`config.mk`:
```
export PLATFORM = asap7
export DESIGN_NAME = cascade_down_timer_flat
export DESIGN_NICKNAME = d
export VERILOG_FILES = /design/src/rtl/cascade_down_timer_if.sv /design/src/rtl/cascade_down_timer.sv /design/src/flat_wrapper.sv
export SDC_FILE = /design/constraint.sdc
export NUM_CORES = 1
export LEC_CHECK = 0
export BUFFER_PORTS_ARGS = -buffer_cell BUFx4_ASAP7_75t_R
export CORE_ASPECT_RATIO = 2
export CORE_MARGIN = 2.5
export CORE_UTILIZATION = 50
export CORNER = TC
export CTS_BUF_LIST = BUFx8_ASAP7_75t_R BUFx16f_ASAP7_75t_R
export CTS_CLUSTER_SIZE = 12
export DETAILED_ROUTE_END_ITERATION = 8
export HOLD_SLACK_MARGIN = 6.0
export PLACE_DENSITY_LB_ADDON = 0.08
export SLEW_MARGIN = 10
export SYNTH_ARGS = -nofsm -noshare
export SYNTH_HDL_FRONTEND = slang
export SYNTH_SLANG_ARGS = --single-unit
```
`constraint.sdc`:
```
# times in ps, capacitances in fF
create_clock -name clock -period 860 [get_ports clock]
set_input_delay 0 -clock clock [delete_from_list [all_inputs] [get_ports clock]]
set_output_delay 0 -clock clock [all_outputs]
set_load 2 [all_outputs]
```
`src/rtl/cascade_down_timer_if.sv`:
```
// cascade_down_timer_if: control strobes, load data and timer status for cascade_down_timer
interface cascade_down_timer_if #(parameter int DIGITS = 4);
  logic tick, load, start, stop;
  logic [4*DIGITS-1:0] data, count;
  logic [DIGITS-1:0] tc;
  logic zero, running, done;
  modport master(output tick, load, data, start, stop, input count, tc, zero, running, done);
  modport slave(input tick, load, data, start, stop, output count, tc, zero, running, done);
endinterface

```
`src/rtl/cascade_down_timer.sv`:
```
// cascade_down_timer: cascaded per-digit modulo down timer with run FSM; CASCADE_TIMER_AUTORELOAD_EN reloads from the last load value at zero
module cascade_down_timer #(
  parameter int DIGITS = 4,
  parameter logic [31:0] MODS = 32'h0000_6A6A
) (
  input logic clock,
  input logic clrn,
  cascade_down_timer_if.slave bus
);
  localparam int W = 4 * DIGITS;
  typedef enum logic [1:0] {IDLE, RUN, HALT} state_t;
  state_t state;
  logic [W-1:0] count, clamped, dec, reload_val;
  logic [DIGITS:0] low_zero;
  logic [DIGITS-1:0] dig_zero, tc;
  logic zero, running, done, auto;
  assign low_zero[0] = 1'b1;
  for (genvar i = 0; i < DIGITS; i++) begin : g_dig
    localparam logic [3:0] M = MODS[4*i+:4];
    logic [3:0] d, in_d;
    assign d = count[4*i+:4];
    assign in_d = bus.data[4*i+:4];
    assign clamped[4*i+:4] = in_d >= M ? M - 4'd1 : in_d;
    assign dig_zero[i] = d == 4'd0;
    assign low_zero[i+1] = low_zero[i] & dig_zero[i];
    // a digit only moves when every lower digit is zero, i.e. it receives the borrow
    assign dec[4*i+:4] = !low_zero[i] ? d : dig_zero[i] ? M - 4'd1 : d - 4'd1;
    // an all-zero count in RUN only happens on a reload tick, which must not borrow
    assign tc[i] = bus.tick & running & dig_zero[i] & low_zero[i] & !zero;
  end
  assign zero = low_zero[DIGITS];
`ifdef CASCADE_TIMER_AUTORELOAD_EN
  logic [W-1:0] shadow;
  // remember the clamped load value as the reload period
  always_ff @(posedge clock or negedge clrn)
    if (!clrn) shadow <= '0;
    else if (bus.load) shadow <= clamped;
  assign reload_val = shadow;
  assign auto = shadow != '0;
`else
  assign reload_val = '0;
  assign auto = 1'b0;
`endif
  // run FSM and count register, priority load > stop > start > tick
  always_ff @(posedge clock or negedge clrn) begin
    if (!clrn) begin
      count <= '0;
      state <= IDLE;
      running <= 1'b0;
      done <= 1'b0;
    end else begin
      done <= 1'b0;
      if (bus.load) begin
        count <= clamped;
        state <= IDLE;
        running <= 1'b0;
      end else if (bus.stop && state == RUN) begin
        state <= IDLE;
        running <= 1'b0;
      end else if (bus.start && state == IDLE) begin
        if (!zero) begin
          state <= RUN;
          running <= 1'b1;
        end
      end else if (bus.tick && state == RUN) begin
        if (zero) count <= reload_val;
        else begin
          count <= dec;
          if (dec == '0) begin
            done <= 1'b1;
            if (!auto) begin
              state <= HALT;
              running <= 1'b0;
            end
          end
        end
      end
    end
  end
  assign bus.count = count;
  assign bus.tc = tc;
  assign bus.zero = zero;
  assign bus.running = running;
  assign bus.done = done;
endmodule

```
`src/flat_wrapper.sv`:
```
// flat-port wrapper written by rule: the top's interface ports become plain ports
module cascade_down_timer_flat 
#(
  parameter int DIGITS = 4,
  parameter logic [31:0] MODS = 32'h0000_6A6A
)
  (clock, clrn, bus_tick, bus_load, bus_data, bus_start, bus_stop, bus_count, bus_tc, bus_zero, bus_running, bus_done);
  cascade_down_timer_if #(.DIGITS(DIGITS)) bus_i ();
  input logic clock;
  input logic clrn;
  input wire logic [$bits(bus_i.tick)-1:0] bus_tick;
  input wire logic [$bits(bus_i.load)-1:0] bus_load;
  input wire logic [$bits(bus_i.data)-1:0] bus_data;
  input wire logic [$bits(bus_i.start)-1:0] bus_start;
  input wire logic [$bits(bus_i.stop)-1:0] bus_stop;
  output wire logic [$bits(bus_i.count)-1:0] bus_count;
  output wire logic [$bits(bus_i.tc)-1:0] bus_tc;
  output wire logic [$bits(bus_i.zero)-1:0] bus_zero;
  output wire logic [$bits(bus_i.running)-1:0] bus_running;
  output wire logic [$bits(bus_i.done)-1:0] bus_done;
  assign bus_i.tick = bus_tick;
  assign bus_i.load = bus_load;
  assign bus_i.data = bus_data;
  assign bus_i.start = bus_start;
  assign bus_i.stop = bus_stop;
  assign bus_count = bus_i.count;
  assign bus_tc = bus_i.tc;
  assign bus_zero = bus_i.zero;
  assign bus_running = bus_i.running;
  assign bus_done = bus_i.done;
  cascade_down_timer #(.DIGITS(DIGITS), .MODS(MODS)) u_core (.clock(clock), .clrn(clrn), .bus(bus_i));
endmodule
```
==> metrics.yaml, run 1 <==
p_leak_nw: 22.4
status: "complete, no violations"
power_density_nw_per_um2: 2450
clockRootBuffer: "BUFx8"
cts_setup_buffers: 0
die_h_microns: 14.6
endpoint_kind: "flip-flop"
yosys.area.top_type: "DFFASRHQNx1"
crit_chain: "AND4x1 > AND4x1 > XNOR2x1 > OR4x2 > OR3x1 > AOI21x1"
htree_levels: 1
grt_max_degree: 27
drive_gt1_share_pct: 36.5
worst_pin_slew_ps: 94.5
synth.distinct_cells: 38
synth.most_common_cell: "INVx1"
crit_fanout: 10
maxSlewViolCount: 0
hpwl_microns: 478
dpl.cell_count: 302
crit_buf_inv: 0
yosysSeqAreaShare_pct: 31.5
gp_congestion: 0.515
required_ps: 887
synth.avg_cell_area_sq_um: 0.124
regToRegSetupSlack_ps: 523
power_uw: 74.4
slowest_stage: "DFFASRHQNx1"
ioPinCount: 45
drt-pass1-iter-count: 3
first_iter_violations: 42
ant_nets: 0
first_global_vias: 1869
crit_top_cell: "AND4x1"
min_period_ps: 337
min_to: "u_core.bus.count[8]"
fp.dieArea_sq_um: 142
synth_ff_type: "DFFASRHQNx1"
start_util_pct: 53.0
synth_seq_cells: 19
critPathLaunchType: "flip-flop"
cpPeakStageDelay_ps: 82
r2r_cells: 6
fmax_ghz: 2.96
synth_area_leaders: "DFFASRHQNx1 31%, AO21x1 8.4%, INVx1 5.2%, NAND2x1 4.6%, AND3x1 4.2%"
synthTopCellsByCount: "27 x INVx1, 22 x AO21x1, 19 x DFFASRHQNx1"
cts_buffer_depth: 2
dieWidth_microns: 9.78
rows: 34
cap_violations: 0
hold_path_class: "input pin to flip-flop"
crit_arrival_ps: 364
nFillCells: 253
fin_crit_sh_pct: 39.2
fin_skew_ps: 1.99
portBuffers: 43
finalHoldViolCount: 0
wl_per_cell_microns: 1.95
tns_ps: 0
grt_usage_pct: 5.12
netlist.area_leader.share_pct: 31.5
grt_overflow: 0
min_from: "bus_data[8]"
synth_area_sq_um: 22.9
diodes: 0
crit_family: "simple AND/OR/NAND/NOR gates"
drc_errors: 0
criticalPathCategory: "flip-flop to flip-flop"
finalSetupViolCount: 0
timing.rr.start: "u_core.bus.count[0]"
rsz0062_at_grt: "false"
coreArea_sq_um: 43.1
hold_depth: 3
fin_nets: 272
relSlewSlack_pct: 70.5
insertion_delay_ps: 45
regToRegEndpoint: "u_core.state[1]"
routed_via_density: 6.31
async_reset_ff_share_pct: 100
cts_sinks: 19
vias: 2000
final_cells: 317
totalWireLength_microns: 617
syn_inst: 184
path_clk_slew_ps: 15
grt_pass1_wl_microns: 946
ys_warn_count: 1
area_growth_syn_to_layout_pct: 32.5
numCtsBuffers: 3
cts_tree: "done"
ir_worst_vdd_mv: 0.951
## cell usage in the layout (no fill, tap or decap), drive strengths merged
master / synthesis / routed
DFFASRHQN: 19 / 19
TIELO: 1 / 1
AO221: 3 / 3
NOR3: 1 / 1
TIEHI: 1 / 19
XNOR2: 2 / 2
BUF: 11 / 57
OR3: 7 / 7
AND3: 12 / 12
NAND3: 1 / 1
OA21: 9 / 9
AOI211: 2 / 2
OR4: 1 / 1
AND2: 8 / 8
NAND2: 12 / 12
NOR2: 11 / 11
INV: 27 / 28
AO222: 1 / 1
OR5: 2 / 2
AO21: 24 / 24
AOI21: 3 / 3
OAI21: 2 / 2
AO32: 4 / 4
OR2: 3 / 3
AO33: 1 / 1
AND5: 5 / 5
AND4: 11 / 11
## routing by layer
metal	wire length (microns)	global-route usage, %	share of wire, %
M7	0	0	0
M2	193	9.48	31
M6	0	0	0
M5	32	1.99	5.2
M4	73	2.29	12
M3	318	11.0	52
## layout make-up
cell class / instances / area (sq um) / share of cell area, %
clock inverter: 1 / 0.0437 / 0.144
tap: 68 / 1.98 / 6.54
timing repair buffer: 54 / 5.19 / 17.1
inverter: 27 / 1.18 / 3.90
tie: 20 / 0.875 / 2.89
sequential: 19 / 7.20 / 23.8
multi-input combinational: 125 / 13.3 / 43.9
clock buffer: 3 / 0.525 / 1.73
## how the worst max path moves through the flow
stage	startpoint	endpoint	slack, ps	cells past startpoint
final	u_core.bus.count[0]	u_core.state[1]	523	6
after global routing	u_core.bus.count[0]	u_core.state[1]	515	6
after CTS	u_core.bus.count[0]	u_core.state[1]	525	6
after detailed placement	u_core.bus.count[0]	u_core.state[1]	520	6
after global placement	u_core.bus.count[0]	u_core.state[1]	525	6
after floorplan	u_core.bus.count[0]	u_core.state[1]	553	7
## worst register-to-register path, stage by stage (launching register included)
cell	delay [ps]
DFFASRHQNx1	82
AND4x1	75
AND4x1	53
XNOR2x1	15
OR4x2	51
OR3x1	31
AOI21x1	12
## through the flow
stage                     instance area (sq um)  setup slack [ps]  utilization [%]  hold slack, ps
after floorplan                            23.7               553                -           -21.2
after global placement                     28.9               525             67.1            10.2
after detailed placement                   28.9               520             67.1            10.3
after global routing                       30.3               515             70.3            6.47
after CTS                                  30.3               525             70.3            6.27
final                                      30.3               523             70.3            6.00
## cell families (layout without fill, tap and decap cells)
family / after synthesis / in the layout / synth area share (%)
XOR/XNOR: 2 / 2 / 1.47
buffers and inverters: 38 / 85 / 9.94
other: 2 / 20 / 0.382
flip-flops: 19 / 19 / 31.5
AND/OR/NAND/NOR: 74 / 74 / 33.9
AO/OA/AOI/OAI: 49 / 49 / 22.8
## power by group
| group | internal, mW | switching [mW] |
|---|---|---|
| Sequential | 0.0217 | 0.00480 |
| Combinational | 0.0143 | 0.0127 |
| Clock | 0.0121 | 0.00884 |
| Total | 0.0480 | 0.0263 |
## sequential cells by signal, indices dropped and copies added (netlist names)
signal,count
u_core.bus.done,1
u_core.state,2
u_core.bus.count,16
## timing repair
item	4_1_cts	5_1_grt
resized for setup	0	0
hold endpoints to repair	27	0
hold buffers	11	0
Note: power is estimated with default switching activity, not from simulation.
==> run 2, diff against run 1 <==
CORE_UTILIZATION = 49   (was 50)
clock period = 300 ps   (was 860 ps; I/O delays follow)
==> run 2 against run 1 <==
Against the previous run: combinational power grew to 3.5 times the previous value; cell area rose by 7.5%; global-route usage is 0.26 points higher; highest routed layer unchanged.
==> metrics.yaml, run 2 (same netlist as run 1, synthesis figures left out) <==
first_global_vias: 1999  # was 1,869
required_ps: 340  # was 887 ps
hold_path_class: "input pin to flip-flop"  # unchanged
status: "complete, no violations"  # unchanged
fp.dieArea_sq_um: 144  # was 142 sq um
drc_errors: 0  # unchanged
routed_via_density: 6.14  # was 6.31
largest_register_ffs: 16  # unchanged
regMostFlops: "u_core.bus.count"  # unchanged
coreArea_sq_um: 44.9  # was 43.1 sq um
maxSlewViolCount: 0  # unchanged
fin_ws_ps: 5.36  # was 523 ps
finalHoldViolCount: 0  # unchanged
htree_levels: 1  # unchanged
fmax_ghz: 3.39  # was 2.96 GHz
min_period_ps: 295  # was 337 ps
drt-pass1-iter-count: 3  # unchanged
insertion_delay_ps: 45  # about the same
cts_buffer_depth: 2  # unchanged
dp_slack_ps: 9.02  # was 520 ps
numCtsBuffers: 3  # unchanged
cts_tree: "done"  # unchanged
crit_arrival_ps: 334  # was 364 ps
final_cell_mix: "43 x BUFx4, 28 x INVx1, 22 x AO21x1, 22 x BUFx3"  # was 43 x BUFx4, 28 x INVx1, 22 x AO21x1
rows: 35  # was 34
dieWidth_microns: 9.83  # was 9.78 microns
grt_max_degree: 27  # unchanged
path_clk_slew_ps: 16  # was 15 ps
ant_nets: 0  # unchanged
top_layer: "M5"  # unchanged
route.m4.wl_microns: 68  # was 73 microns
fin_crit_sh_pct: 98.2  # was 39.2%
rsz0062_at_grt: "false"  # unchanged
final_cells: 343  # was 317
fin_nets: 296  # was 272
vias: 2106  # was 2,000
start_util_pct: 50.9  # was 53.0%
endpoint_kind: "flip-flop"  # unchanged
relSlewSlack_pct: 71.9  # was 70.5%
p_leak_nw: 26.3  # was 22.4 nW
drt-m2-wl_microns: 190  # was 193 microns
drive_gt1_share_pct: 42.1  # was 36.5%
hpwl_microns: 534  # was 478 microns
dr_wl_m3_microns: 355  # was 318 microns
cap_violations: 0  # unchanged
dpl.cell_count: 322  # was 302
ioPinCount: 45  # unchanged
gp_congestion: 0.516  # was 0.515
first_iter_violations: 34  # was 42
fin_skew_ps: 2.10  # was 1.99 ps
final_common_cell: "BUFx4"  # unchanged
area_growth_syn_to_layout_pct: 42.4  # was 32.5%
diodes: 0  # unchanged
grt_usage_pct: 5.38  # was 5.12%
die_h_microns: 14.7  # was 14.6 microns
portBuffers: 43  # unchanged
grt_pass1_wl_microns: 997  # was 946 microns
ir_worst_vdd_mv: 3.00  # was 0.951 mV
crit_fanout: 11  # was 10
worst_pin_slew_ps: 89.8  # was 94.5 ps
wl_per_cell_microns: 1.88  # was 1.95 microns
grt_overflow: 0  # unchanged
power_density_nw_per_um2: 6920  # was 2450 nW/um^2
fin_util_pct: 72.6  # was 70.3%
criticalPathCategory: "flip-flop to flip-flop"  # unchanged
finalSetupViolCount: 0  # unchanged
totalWireLength_microns: 644  # was 617 microns
clockRootBuffer: "BUFx8"  # unchanged
top_regs: "u_core.bus.count: 16 flops, u_core.state: 2 flops, u_core.bus.done: 1 flops"  # unchanged
cts_sinks: 19  # unchanged
critPathLaunchType: "flip-flop"  # unchanged
nFillCells: 261  # was 253
run 2: cell types whose count changed in the layout (fill, tap and decap cells not counted):
cell    delta
BUFx3     +22
BUFx6f     +2
run 2: layout make-up:
type | instances | area, sq um | area share [%]
clock inverters | 1 | 0.0437 | 0.134
repair buffers | 78 | 7.41 | 22.7
multi-input cells | 125 | 13.3 | 40.8
inverters | 27 | 1.18 | 3.62
clock buffers | 3 | 0.525 | 1.61
tie cells | 20 | 0.875 | 2.68
well taps | 70 | 2.04 | 6.26
flip-flops and latches | 19 | 7.20 | 22.1
run 2: worst paths after layout:
path / depth (start not counted) / end / from / slack, ps
setup / recovery: 8 / u_core.bus.count[12] / u_core.bus.count[15] / 5
hold / removal: 3 / u_core.bus.count[8] / bus_data[8] / 7
setup reg to reg: 8 / u_core.bus.count[12] / u_core.bus.count[15] / 5
hold reg to reg: 2 / u_core.state[1] / u_core.state[1] / 81
max in group asynchronous: 4 / u_core.bus.count[4] / clrn / 259
min in group asynchronous: 4 / u_core.bus.count[9] / clrn / 18
run 2: worst max-delay path, stage by stage, from the launching register on:
cell         delay [ps]
DFFASRHQNx1          60
BUFx3                27
AND5x2               41
AND4x2               44
BUFx6f               21
NOR2x2               21
AND4x1               28
AO21x1               22
AO21x1               23
run 2: timing repair:
item	4_1_cts	5_1_grt
setup buffers	3	3
gates resized for setup	0	0
endpoints found under the hold margin	27	0
hold buffers	11	0
setup endpoints to repair	3	5
pin swaps	1	1
run 2: where the power goes:
part / leakage (nW) / switching [mW] / internal [mW]
registers: 3.12 / 0.00765 / 0.0620
logic: 22.4 / 0.0450 / 0.0501
clock network: 0.742 / 0.0260 / 0.0347
total: 26.3 / 0.0787 / 0.147
run 2: stage by stage:
| stage | setup TNS [ps] | hold slack (ps) | power [mW] | area [sq um] |
|---|---|---|---|---|
| floorplan | -2.51 | -21.2 | 0.130 | 23.7 |
| global placement | 0 | 10.7 | 0.161 | 30.6 |
| detailed placement | 0 | 10.6 | 0.162 | 30.6 |
| CTS | 0 | 7.25 | 0.224 | 32.3 |
| global route | 0 | 6.78 | 0.233 | 32.6 |
| finish | 0 | 6.78 | 0.226 | 32.6 |
run 2: routing by layer:
metal  GRT usage, %  vias up
M3             12.6      114
M7                0        -
M6                0        0
M4             2.68       27
M2             8.73     1161
M1                -      804
M5             1.90        0
==> run 3, diff against run 2 <==
CELL_PAD_IN_SITES_DETAIL_PLACEMENT = 1   (was unset)
CELL_PAD_IN_SITES_GLOBAL_PLACEMENT = 1   (was unset)
CORE_UTILIZATION = 38   (was 49)
SLEW_MARGIN = 20   (was 10)
==> run 3 against run 2 <==
Against the previous run: highest routed layer unchanged; final cell count rose by 3.8%; core utilization fell by 14 points; worst setup slack improved by 4.8 ps; largest cell class unchanged; routed wire length rose by 14%; power rose by 2.3%; via count rose by 0.57%; register-to-register slack improved by 5 ps; clock power fell by 1%; non-clock buffer count rose by 5; maximum frequency rose by 1.7%.
==> metrics.yaml, run 3 (same netlist as run 1, synthesis figures left out) <==
totalWireLength_microns: 737  # was 644 microns
slowest_stage: "DFFASRHQNx1"  # unchanged
die_h_microns: 16.0  # was 14.7 microns
drt-pass1-iter-count: 3  # unchanged
fin_skew_ps: 2.70  # was 2.10 ps
first_global_vias: 2165  # was 1,999
hold_ws_ps: 8.29  # was 6.78 ps
regMostFlops: "u_core.bus.count"  # unchanged
fmax_ghz: 3.45  # was 3.39 GHz
wl_per_cell_microns: 2.07  # was 1.88 microns
crit_fanout: 6  # was 11
cts_sinks: 19  # unchanged
regToRegEndpoint: "u_core.state[0]"  # was u_core.bus.count[12]
cts_buffer_depth: 2  # unchanged
first_iter_violations: 65  # was 34
start_util_pct: 40.2  # was 50.9%
rows: 39  # was 35
crit_buf_inv: 2  # unchanged
routed_via_density: 5.95  # was 6.14
power_density_nw_per_um2: 6940  # was 6920 nW/um^2
regToRegSetupSlack_ps: 10  # was 5 ps
min_to: "u_core.bus.count[14]"  # was u_core.bus.count[8]
maxSlewViolCount: 0  # unchanged
cts_tree: "done"  # unchanged
vias: 2118  # was 2,106
portBuffers: 43  # unchanged
drive_gt1_share_pct: 43.2  # was 42.1%
min_from: "bus_data[15]"  # was bus_data[8]
final_cell_mix: "43 x BUFx4, 28 x INVx1, 26 x BUFx3"  # was 43 x BUFx4, 28 x INVx1, 22 x AO21x1, 22 x BUFx3
rsz0062_at_grt: "false"  # unchanged
grt_pass1_wl_microns: 1110  # was 997 microns
design_area_sq_um: 33.2  # was 32.6 sq um
final_common_cell: "BUFx4"  # unchanged
hold_path_class: "input pin to flip-flop"  # unchanged
hold_depth: 4  # was 3
relSlewSlack_pct: 71.4  # was 71.9%
diodes: 0  # unchanged
ioPinCount: 45  # unchanged
ant_nets: 0  # unchanged
drc_errors: 0  # unchanged
grt_overflow: 0  # unchanged
endpoint_kind: "flip-flop"  # unchanged
numCtsBuffers: 3  # unchanged
required_ps: 328  # was 340 ps
area_growth_syn_to_layout_pct: 45.3  # was 42.4%
r2r_cells: 8  # unchanged
crit_family: "simple AND/OR/NAND/NOR gates"  # unchanged
worst_pin_slew_ps: 91.5  # was 89.8 ps
dieWidth_microns: 10.5  # was 9.83 microns
htree_levels: 1  # unchanged
critPathLaunchType: "flip-flop"  # unchanged
crit_arrival_ps: 318  # was 334 ps
hpwl_microns: 613  # was 534 microns
crit_chain: "BUFx3 > AND5x2 > AND4x2 > BUFx6f > AND2x2 > OR3x1 > OA21x2 > AO21x2"  # was BUFx3 > AND5x2 > AND4x2 > BUFx6f > NOR2x2 > AND4x1 > AO21x1 > AO21x1
clockRootBuffer: "BUFx8"  # unchanged
grt_usage_pct: 5.23  # was 5.38%
insertion_delay_ps: 46  # was 45 ps
cap_violations: 0  # unchanged
gp_congestion: 0.518  # was 0.516
min_period_ps: 290  # was 295 ps
status: "complete, no violations"  # unchanged
top_regs: "u_core.bus.count: 16 flops, u_core.state: 2 flops, u_core.bus.done: 1 flops"  # unchanged
p_leak_nw: 26.8  # was 26.3 nW
path_clk_slew_ps: 16  # about the same
criticalPathCategory: "flip-flop to flip-flop"  # unchanged
nFillCells: 482  # was 261
ir_worst_vdd_mv: 3.65  # was 3.00 mV
fin_nets: 301  # was 296
grt_max_degree: 27  # unchanged
timing.rr.start: "u_core.bus.count[0]"  # was u_core.bus.count[15]
largest_register_ffs: 16  # unchanged
finalHoldViolCount: 0  # unchanged
fin_crit_sh_pct: 96.6  # was 98.2%
finalSetupViolCount: 0  # unchanged
coreArea_sq_um: 56.9  # was 44.9 sq um
placed_area_sq_um: 31.2  # was 30.6 sq um
cpPeakStageDelay_ps: 60  # about the same
fp.dieArea_sq_um: 167  # was 144 sq um
run 3: cell count changes in the layout (fill, tap and decap cells not counted):
cell and change:
BUFx3 +4, BUFx2 +1
run 3: where the power goes:
part	total [mW]	switching, mW	internal (mW)
logic	0.103	0.0488	0.0538
clock network	0.0601	0.0254	0.0347
registers	0.0681	0.00611	0.0620
run 3: layout make-up:
cell class	count	area [sq um]	area share, %
multi-input combinational	125	13.3	40.0
timing repair buffer	83	7.83	23.6
sequential	19	7.20	21.7
tap	78	2.27	6.84
inverter	27	1.18	3.55
tie	20	0.875	2.63
clock buffer	3	0.525	1.58
clock inverter	1	0.0437	0.132
run 3: what timing repair did:
| item | 4_1_cts | 5_1_grt |
|---|---|---|
| setup endpoints to repair | 3 | 7 |
| hold endpoints to repair | 27 | 1 |
| setup buffers | 1 | 5 |
| hold buffers | 11 | 1 |
| pin swaps | 1 | 3 |
| gates resized for setup | 0 | 1 |
| gates cloned | 0 | 0 |
run 3: stage by stage:
stage          util [%]  TNS (ps)  std cells  total power, mW  worst slack [ps]
2_1_floorplan         -     -2.51        202            0.130             -2.51
4_1_cts            57.5         0        350            0.228              2.05
6_report           58.5         0        356            0.231              10.2
5_1_grt            58.5         0        356            0.239              2.38
3_5_place_dp       54.9         0        334            0.166              8.46
3_3_place_gp       54.9         0        334            0.165              10.7
run 3: per-layer routing:
layer  routed length, microns  part of all wire (%)  vias to the layer above  GRT usage (%)
M5                         49                   6.6                        0           2.67
M1                          -                     -                      814              -
M2                        205                    28                     1187           7.55
M4                         57                   7.7                       37           2.12
M7                          0                     0                        -              0
M3                        424                    58                       80           12.7
M6                          0                     0                        0              0
run 3: worst max-delay path by stage:
stage	startpoint	endpoint	slack (ps)	cells after the start
3_3_place_gp	u_core.bus.count[2]	u_core.bus.count[12]	11	7
4_1_cts	u_core.bus.count[2]	u_core.state[0]	2	8
5_1_grt	u_core.bus.count[0]	u_core.state[0]	2	8
6_report	u_core.bus.count[0]	u_core.state[0]	10	8
3_5_place_dp	u_core.bus.count[11]	u_core.state[1]	8	6
2_1_floorplan	u_core.bus.count[2]	u_core.state[1]	-3	7
run 3: worst min-delay path, cell delays in order:
cell and delay, ps:
BUFx4 23, NOR2x1 12, NOR2x1 10, AO221x1 21
